`src/rtl/als_spi_reader.sv`:
```
// SPI master for the ambient-light sensor: one 16-bit read frame per sample period.
// The middle byte becomes the light level; any nonzero framing nibble raises frame_err.
module als_spi_reader #(
    parameter int CLK_DIV       = 4,
    parameter int NCS_SETUP     = 2,
    parameter int SAMPLE_PERIOD = 1000
) (
    input  logic       clk,
    input  logic       rst_n,
    input  logic       en,
    input  logic       sdo,
    output logic       ncs,
    output logic       sck,
    output logic [7:0] data,
    output logic       data_valid,
    output logic       frame_err
);

    localparam int PER_W   = $clog2(SAMPLE_PERIOD + 1);
    localparam int DIV_MAX = (CLK_DIV > NCS_SETUP) ? CLK_DIV : NCS_SETUP;
    localparam int DIV_W   = $clog2(DIV_MAX + 1);

    localparam logic [PER_W-1:0] PER_LAST   = PER_W'(SAMPLE_PERIOD - 1);
    localparam logic [DIV_W-1:0] DIV_LAST   = DIV_W'(CLK_DIV - 1);
    localparam logic [DIV_W-1:0] SETUP_LAST = DIV_W'(NCS_SETUP - 1);

    typedef enum logic [1:0] {
        IDLE,
        SETUP,
        SHIFT,
        DONE
    } state_t;

    state_t           state_q, state_d;
    logic [PER_W-1:0] per_q, per_d;
    logic [DIV_W-1:0] div_q, div_d;
    logic [4:0]       bit_q, bit_d;
    logic [15:0]      frame_q, frame_d;
    logic             ncs_q, ncs_d;
    logic             sck_q, sck_d;
    logic [7:0]       data_q, data_d;
    logic             valid_q, valid_d;
    logic             err_q, err_d;
    logic             tick;

    always_comb begin
        state_d = state_q;
        div_d   = div_q;
        bit_d   = bit_q;
        frame_d = frame_q;
        ncs_d   = ncs_q;
        sck_d   = sck_q;
        data_d  = data_q;
        valid_d = 1'b0;
        err_d   = err_q;

        // The period counter free-runs regardless of the frame state.
        tick  = (per_q == PER_LAST);
        per_d = tick ? '0 : per_q + PER_W'(1);

        case (state_q)
            IDLE: begin
                ncs_d = 1'b1;
                sck_d = 1'b1;
                if (tick && en) begin
                    state_d = SETUP;
                    ncs_d   = 1'b0;
                    div_d   = '0;
                end
            end
            SETUP: begin
                if (div_q == SETUP_LAST) begin
                    state_d = SHIFT;
                    sck_d   = 1'b0;
                    frame_d = {frame_q[14:0], sdo};
                    bit_d   = 5'd1;
                    div_d   = '0;
                end else begin
                    div_d = div_q + DIV_W'(1);
                end
            end
            SHIFT: begin
                if (div_q == DIV_LAST) begin
                    div_d = '0;
                    if (!sck_q) begin
                        sck_d = 1'b1;
                    end else if (bit_q == 5'd16) begin
                        // Last high phase finished: close the frame and publish it.
                        state_d = DONE;
                        ncs_d   = 1'b1;
                        data_d  = frame_q[11:4];
                        err_d   = (frame_q[15:12] != 4'd0) || (frame_q[3:0] != 4'd0);
                        valid_d = 1'b1;
                    end else begin
                        sck_d   = 1'b0;
                        frame_d = {frame_q[14:0], sdo};
                        bit_d   = bit_q + 5'd1;
                    end
                end else begin
                    div_d = div_q + DIV_W'(1);
                end
            end
            DONE: begin
                state_d = IDLE;
            end
            default: begin
                state_d = IDLE;
            end
        endcase
    end

    always_ff @(posedge clk) begin
        if (!rst_n) begin
            state_q <= IDLE;
            per_q   <= '0;
            div_q   <= '0;
            bit_q   <= '0;
            frame_q <= '0;
            ncs_q   <= 1'b1;
            sck_q   <= 1'b1;
            data_q  <= '0;
            valid_q <= 1'b0;
            err_q   <= 1'b0;
        end else begin
            state_q <= state_d;
            per_q   <= per_d;
            div_q   <= div_d;
            bit_q   <= bit_d;
            frame_q <= frame_d;
            ncs_q   <= ncs_d;
            sck_q   <= sck_d;
            data_q  <= data_d;
            valid_q <= valid_d;
            err_q   <= err_d;
        end
    end

    assign ncs        = ncs_q;
    assign sck        = sck_q;
    assign data       = data_q;
    assign data_valid = valid_q;
    assign frame_err  = err_q;

endmodule
```
`config.mk`:
```
export PLATFORM = ihp-sg13g2
export DESIGN_NAME = als_spi_reader
export DESIGN_NICKNAME = d
export VERILOG_FILES = /design/src/rtl/als_spi_reader.sv
export SDC_FILE = /design/constraint.sdc
export NUM_CORES = 1
export LEC_CHECK = 0
export ABC_AREA = 1
export BUFFER_PORTS_ARGS = -buffer_cell sg13g2_buf_2
export CORE_MARGIN = 35
export CORE_UTILIZATION = 40
export DETAILED_ROUTE_END_ITERATION = 16
export PLACE_DENSITY = 0.62
export SLEW_MARGIN = 20
export SYNTH_ARGS = -nofsm -noshare
export SYNTH_HDL_FRONTEND = slang
export SYNTH_SLANG_ARGS = --single-unit
```
`constraint.sdc`:
```
create_clock -name clk -period 2.7 [get_ports clk]
set_input_delay 0.405 -clock clk [delete_from_list [all_inputs] [get_ports clk]]
set_output_delay 0.405 -clock clk [all_outputs]
set_load 0.01 [all_outputs]
```
-- Word level (Yosys, flattened, before mapping)
Cells that the tools add are included.
- flip-flop bits (word level): 48
- bits of input ports: 4
- output and inout port bits: 12
- logic and storage cells: 73
- $add $sub $neg: 3
- eq/ne operators: 13
- multiplexer cells: 30
- bitwise operators: 1
- reduce and logical (&&, ||, !) cells: 16
- operators by type and width (operator ; number):
    $mux 16 ; 4
    $pmux 16 s2 ; 1
    $mux 5 ; 4
    $ne 2x2->1 const B ; 6
    $reduce_and 4->1 ; 3
    $add 10x1->10 const B ; 1
    $eq 10x10->1 const B ; 1
    $mux 2 ; 5
    $pmux 5 s2 ; 1
    $reduce_and 5->1 ; 2
    $mux 3 ; 3
    $pmux 3 s3 ; 1
    $mux 1 ; 8
    $pmux 2 s4 ; 1
    $reduce_bool 4->1 ; 2
    $add 5x1->5 const B ; 1
    $eq 5x5->1 const B ; 1
    $eq 2x2->1 const B ; 2
    $reduce_bool 2->1 ; 2
    $add 3x1->3 const B ; 1
    $eq 3x1->1 const B ; 1
    $eq 3x2->1 const B ; 1
    $pmux 1 s3 ; 1
    $reduce_and 3->1 ; 1
    9 further kinds ; 9

-- Depth between registers and ports, before layout
Gate-level depths: netlist of run 1.
- depth in word-level cells: 5
- gate-level depth with buffers: 10
- mapped depth without buffers: 9

-- Least setup slack after synthesis of run 1
Ideal clock, no wire load.
- path kind: input port to flip-flop
- start: input port rst_n
- end: register per_q[7]
- setup time: 0.129 ns
- data arrival time: 0.900 ns
- data required time: 2.571 ns
- path slack: 1.671 ns
- cell stages on the path: 5
- path buffers: 2
- cells stage by stage: buf_2 > inv_1 > a21o_1 > buf_1 > nor3_1
- word-level cells in the longest chain between the ends: 2
- RTL lines (what ; line ; source):
    start: declaration ; 9 ; input logic rst_n,
    $not 1->1 (no line) ; n/a ;
    $reduce_or 2->1 (no line) ; n/a ;
    end signal: assignment ; 126 ; per_q <= per_d;
    end: declaration ; 35 ; logic [PER_W-1:0] per_q, per_d;
Every way passes these cells.
A chain may end at the register's enable or synchronous reset.

-- Worst setup path in the final report of run 1
- start: register state_q[0]
- end: register frame_q[15]
- word-level cells in the longest chain between the ends: 3
- elaborated cells on any way between the ends: 9
- those cells by class: 6 x eq/ne; 1 x mux; 2 x reduce/logical
- RTL lines (what ; line ; source):
    start: declaration ; 34 ; state_t state_q, state_d;
    start signal: assignment ; 125 ; state_q <= state_d;
    $eq 2x2->1 or $eq 2x1->1 (tied branches) ; 61 ; case (state_q)
    $ne 2x2->1 (no line) or $reduce_bool 2->1 (tied branches) ; n/a ;
    $reduce_and 5->1 (no line) ; n/a ;
    end signal: assignment ; 129 ; frame_q <= frame_d;
    end: declaration ; 38 ; logic [15:0] frame_q, frame_d;
Several ways; a longest one is shown, not always the timed one.

==> results_dict.tcl, run 1 <==
set metrics [dict create \
    start_kind "flop" \
    hold_viol_final 0 \
    antenna_found_initial 0 \
    yosysMostFrequentCell "nand2_1" \
    setup-tns-final_ns 0 \
    setup_slack_ns 1.31 \
    fin_crit_ns 1.39 \
    dr_wl_metal3_um 2780 \
    synth_flop_cell "dfrbpq_1" \
    finalSetupViolations 0 \
    wl_per_cell_um 18.0 \
    routed_wl_um 6200 \
    cp_common_cell "nand2_2" \
    numCtsBuffers 9 \
    rsz0062_at_grt "false" \
    max_slew.worst_pin.slew_ns 0.241 \
    grt_pass1_vias 1810 \
    ys_ff_latch 48 \
    cp.arrival_ns 1.48 \
    crit_buf_inv 4 \
    synth_warnings 1 \
    power_leakage_nw 349 \
    power.internal_mw 1.08 \
    worst-setup-path-type "reg2reg" \
    hold_start "per_q[0]" \
    cp_max_fo 8 \
    layout.nets 350 \
    cts.repair.resized 0 \
    cts_hold_buffers 0 \
    initial_core_util 0.422 \
    area_growth_pct 12.9 \
    die_width_um 173 \
    p_switching_uw 167 \
    synth_top_area_cell "dfrbpq_1" \
    die-area_um2 30100 \
    synth_cell_types 28 \
    drv_fanout 0 \
    first_pass_iters 4 \
    drive_gt1_frac 0.137 \
    path_clk_slew_ns 0.05 \
    maxCapViolCount 0 \
    crit_family "buffers and inverters" \
    finClkSkew_ns 0.00629 \
    drt-metal2-wl_um 3380 \
    diodes 0 \
    cts_max_path_buffers 2 \
    r2r_start "state_q[0]" \
    synth_top_area_frac 0.550 \
    route.detailed.drc 0 \
    reg2regPathDepth 10 \
    synthTopCellsByCount "53 x nand2_1, 48 x dfrbpq_1, 34 x a21oi_1" \
    hpwl_um 4780 \
    cts_tree "done" \
    metal4WireLength_um 33 \
    maxSlewViolCount 0 \
    antenna_left 0 \
    synth.area.top_cells "dfrbpq_1 55%, nand2_1 9.0%, a21oi_1 7.2%" \
    insertion_delay_ns 0.23 \
    cts.sinks 48 \
    grt_pass1_wl_um 10300 \
    timing.rr.end "frame_q[15]" \
    cts_setup_buffers 0 \
    required_ns 2.79 \
    h-tree-depth 3 \
    cpPeakStageDelay_ns 0.26 \
    power_density_nw_per_um2 259 \
    core_area_um2 10100 \
    routabilityCongestion 0.471 \
    ios 16 \
    rows 26 \
    vias 1789 \
    p_seq_frac 0.766 \
    port-buffer-count 15 \
    fillerInstances 603 \
    hold_depth 1 \
    vias_per_cell 5.20 \
    min_period_over_period 0.514 \
    grt_max_degree 9 \
    clkPwrFrac 0.217 \
    cts_root_buf "buf_4" \
    dpl-instance-area_um2 4700 \
    nWellTaps 0 \
    track_usage 0.0289 \
    combinationalPowerShare 0.017 \
    first_iter_violations 62 \
    post-route-cell-area_um2 4830 \
    r2r_slack_ns 1.31 \
    syn-cell-area_um2 4280 \
    pre_cts_ws_ns 1.33 \
    irDropWorstVdd_uv 1990 \
    whs_ns 0.292 \
    max_slew_margin 0.904 \
    synth.yosys.seq_area_share 0.550 \
    critPathSlowestCell "dfrbpq_1" \
    grt_overflow_total 0 \
    die_h_um 173 \
    sw_frac_of_total 0.133 \
    hp-class "reg2reg" \
    status "complete, no violations" \
    syn_inst 271 \
    hold_end "per_q[0]" \
    postSynthAreaPerCell_um2 15.8 \
    crit_chain "inv_4, nand2_2, buf_1, inv_4, nand2_2, nand2_2, a21oi_2, buf_1, nand2_1, a21oi_1" \
    worstSetupEndpointType "flop" \
    max_freq_mhz 721 \
]
[area by class of cell]
class | count | area, um2 | area share
Sequential cell | 48 | 2350 | 0.487
Tie cell | 48 | 348 | 0.0722
Clock buffer | 9 | 131 | 0.0271
Timing Repair Buffer | 27 | 223 | 0.0462
Multi-Input combinational cell | 183 | 1590 | 0.330
Inverter | 29 | 181 | 0.0376
[through the flow]
step,total power [mW],util,cells
floorplan,0.988,-,318
global placement,0.993,0.463,335
detailed placement,0.993,0.463,335
CTS,1.26,0.476,344
global route,1.29,0.476,344
finish,1.25,0.476,344
[flip-flops by register name (all words and copies together), names as in the netlist]
name        cells
bit_q           5
data            8
data_valid      1
div_q           3
frame_err       1
frame_q        16
ncs             1
per_q          10
sck             1
state_q         2
[power groups by stage]
stage / clock network [mW] / registers (mW) / logic, mW
final: 0.271 / 0.959 / 0.0215
after global routing: 0.305 / 0.958 / 0.0250
after CTS: 0.285 / 0.958 / 0.0209
after detailed placement: 0 / 0.972 / 0.0208
after global placement: 0 / 0.972 / 0.0209
after floorplan: 0 / 0.972 / 0.0165
[worst max path at each step]
stage	depth (start not counted)	slack (ns)	to	startpoint
after floorplan	5	1.67	per_q[7]	rst_n
after global placement	10	1.38	frame_q[12]	state_q[0]
after detailed placement	10	1.33	frame_q[15]	state_q[0]
after CTS	10	1.31	frame_q[15]	state_q[0]
after global routing	10	1.19	frame_q[15]	state_q[0]
final	10	1.31	frame_q[15]	state_q[0]
[layer usage]
layer,GRT usage,part of all wire,vias up
Metal1,-,-,1015
Metal2,0.0691,0.55,764
Metal3,0.0487,0.45,10
Metal4,0,0.0053,0
Metal5,0,0,-
[worst register-to-register path, stage delays in order, from the launching register on]
cell	delay [ns]
dfrbpq_1	0.26
inv_4	0.05
nand2_2	0.06
buf_1	0.15
inv_4	0.06
nand2_2	0.05
nand2_2	0.08
a21oi_2	0.18
buf_1	0.21
nand2_1	0.08
a21oi_1	0.08
[cell families (layout without fill, tap and decap cells)]
family,Yosys count,after routing,share of synthesized area
simple gates,130,130,0.254
other cells,1,48,0.00170
compound gates,52,52,0.115
flops,48,48,0.550
xor+xnor,1,1,0.00339
buf+inv,39,65,0.0764
[layout by cell type, fill, tap and decap left out, drive strengths merged, types with 12 or more instances in the layout]
master  Yosys  routed
tiehi       1      48
o21ai      13      13
nor3       12      12
nand3      12      12
buf        10      36
dfrbpq     48      48
a21oi      36      36
nand2      66      66
inv        29      29
nor2       28      28
Power figures use the tool's default switching activity.
==> run 2: changes to the inputs <==
==> constraint.sdc (replaced) <==
create_clock -name clk -period 1.3 [get_ports clk]
set_input_delay 0.195 -clock clk [delete_from_list [all_inputs] [get_ports clk]]
set_output_delay 0.195 -clock clk [all_outputs]
set_load 0.01 [all_outputs]
==> results_dict.tcl, run 2 (synthesis gave the netlist of run 1 again) <==
set metrics [dict create \
    layout.nets 354 \
    finalSetupViolations 0 \
    power.internal_mw 2.25 \
    max_slew.worst_pin.slew_ns 0.204 \
    sw_frac_of_total 0.134 \
    maxSlewViolCount 0 \
    hold_viol_final 0 \
    initial_core_util 0.422 \
    hp-class "in2reg" \
    die-area_um2 30100 \
    r2r_start "div_q[0]" \
    insertion_delay_ns 0.23 \
    area_growth_pct 14.1 \
    vias 1762 \
    crit_family "simple AND/OR/NAND/NOR gates" \
    hpwl_um 4790 \
    first_iter_violations 91 \
    hold_end "frame_q[0]" \
    p_seq_frac 0.765 \
    cp_max_fo 8 \
    cts_tree "done" \
    dr_wl_metal3_um 2850 \
    drt-metal2-wl_um 3430 \
    final_common_cell "nand2_1" \
    grt_pass1_wl_um 10300 \
    drv_fanout 0 \
    utilization 0.481 \
    nWellTaps 0 \
    cpPeakStageDelay_ns 0.23 \
    max_slew_margin 0.919 \
    metal4WireLength_um 63 \
    grt_max_degree 9 \
    p_switching_uw 350 \
    final_cell_mix "53 x nand2_1, 48 x dfrbpq_1, 48 x tiehi, 34 x a21oi_1, 27 x nor2_1" \
    power_density_nw_per_um2 534 \
    worst-setup-path-type "reg2reg" \
    reg2regPathDepth 8 \
    track_usage 0.0297 \
    r2r_slack_ns 0.08 \
    numCtsBuffers 9 \
    maxCapViolCount 0 \
    routabilityCongestion 0.470 \
    path_clk_slew_ns 0.05 \
    cts_root_buf "buf_4" \
    start_kind "flop" \
    die_width_um 173 \
    grt_overflow_total 0 \
    wl_per_cell_um 18.2 \
    ios 16 \
    clkPwrFrac 0.217 \
    h-tree-depth 3 \
    regMostFlops "frame_q" \
    timing.rr.end "data[1]" \
    largest_register_ffs 16 \
    core_area_um2 10100 \
    hold_depth 3 \
    vias_per_cell 5.06 \
    setup_slack_ns 0.0834 \
    cts_hold_buffers 0 \
    crit_buf_inv 3 \
    cts.sinks 48 \
    first_pass_iters 4 \
    die_h_um 173 \
    required_ns 1.41 \
    route.detailed.drc 0 \
    finClkSkew_ns 0.00624 \
    crit_chain "nand3_1, buf_1, nor3_2, nand2_2, inv_4, buf_2, o21ai_1, a21oi_1" \
    min_period_over_period 0.936 \
    drive_gt1_frac 0.149 \
    critPathSlowestCell "dfrbpq_1" \
    port-buffer-count 15 \
    combinationalPowerShare 0.017 \
    fin_crit_ns 1.22 \
    grt_pass1_vias 1831 \
    status "complete, no violations" \
    rows 26 \
    hold_start "sdo" \
    antenna_found_initial 0 \
    worstSetupEndpointType "flop" \
    diodes 0 \
    irDropWorstVdd_uv 4990 \
    power_leakage_nw 340 \
    cp.arrival_ns 1.32 \
    antenna_left 0 \
    pre_cts_ws_ns 0.110 \
    max_freq_mhz 822 \
    cts_max_path_buffers 2 \
    routed_wl_um 6350 \
]
-- run 2: power groups by stage --
stage / logic [mW] / registers, mW / clock network [mW]
2_1_floorplan: 0.0343 / 2.02 / 0
3_3_place_gp: 0.0437 / 2.02 / 0
3_5_place_dp: 0.0442 / 2.02 / 0
4_1_cts: 0.0443 / 1.99 / 0.599
5_1_grt: 0.0524 / 1.99 / 0.646
6_report: 0.0452 / 1.99 / 0.566
-- run 2: layer usage --
metal | track usage | share of wire | up-vias
Metal5 | 0 | 0 | -
Metal3 | 0.0521 | 0.45 | 12
Metal1 | - | - | 1025
Metal2 | 0.0681 | 0.54 | 725
Metal4 | 0 | 0.0099 | 0
-- run 2: layout make-up --
type / instances / area (um2)
sequential: 48 / 2350
clock buffer: 9 / 131
inverter: 29 / 181
tie: 48 / 348
timing repair buffer: 31 / 276
fill: 619 / 5260
multi-input combinational: 183 / 1590
-- run 2: worst max path at each step --
stage	startpoint	end	slack, ns	cells after the start
floorplan	state_q[0]	frame_q[0]	0.33	9
global placement	state_q[0]	frame_q[2]	0.11	9
detailed placement	state_q[0]	frame_q[3]	0.11	9
CTS	state_q[0]	frame_q[3]	0.09	9
global route	div_q[0]	data[1]	-0.01	8
finish	div_q[0]	data[1]	0.08	8
-- run 2: tightest hold or removal path: stages --
cell and delay [ns]:
buf_2 0.06, nand2_1 0.03, a21oi_1 0.05
-- run 2: stage by stage --
| stage | std cells | hold WS [ns] | setup TNS [ns] | area, um2 | power (mW) |
|---|---|---|---|---|---|
| detailed placement | 337 | 0.277 | 0 | 4730 | 2.06 |
| finish | 348 | 0.142 | 0 | 4880 | 2.60 |
| floorplan | 318 | 0.259 | 0 | 4620 | 2.05 |
| CTS | 346 | 0.129 | 0 | 4860 | 2.63 |
| global placement | 337 | 0.279 | 0 | 4730 | 2.06 |
| global route | 348 | 0.126 | -0.0105 | 4880 | 2.69 |
-- run 2: repair_timing --
item	CTS	global route
resized for setup	0	2
endpoints found under the setup margin	0	12
setup buffers	0	2
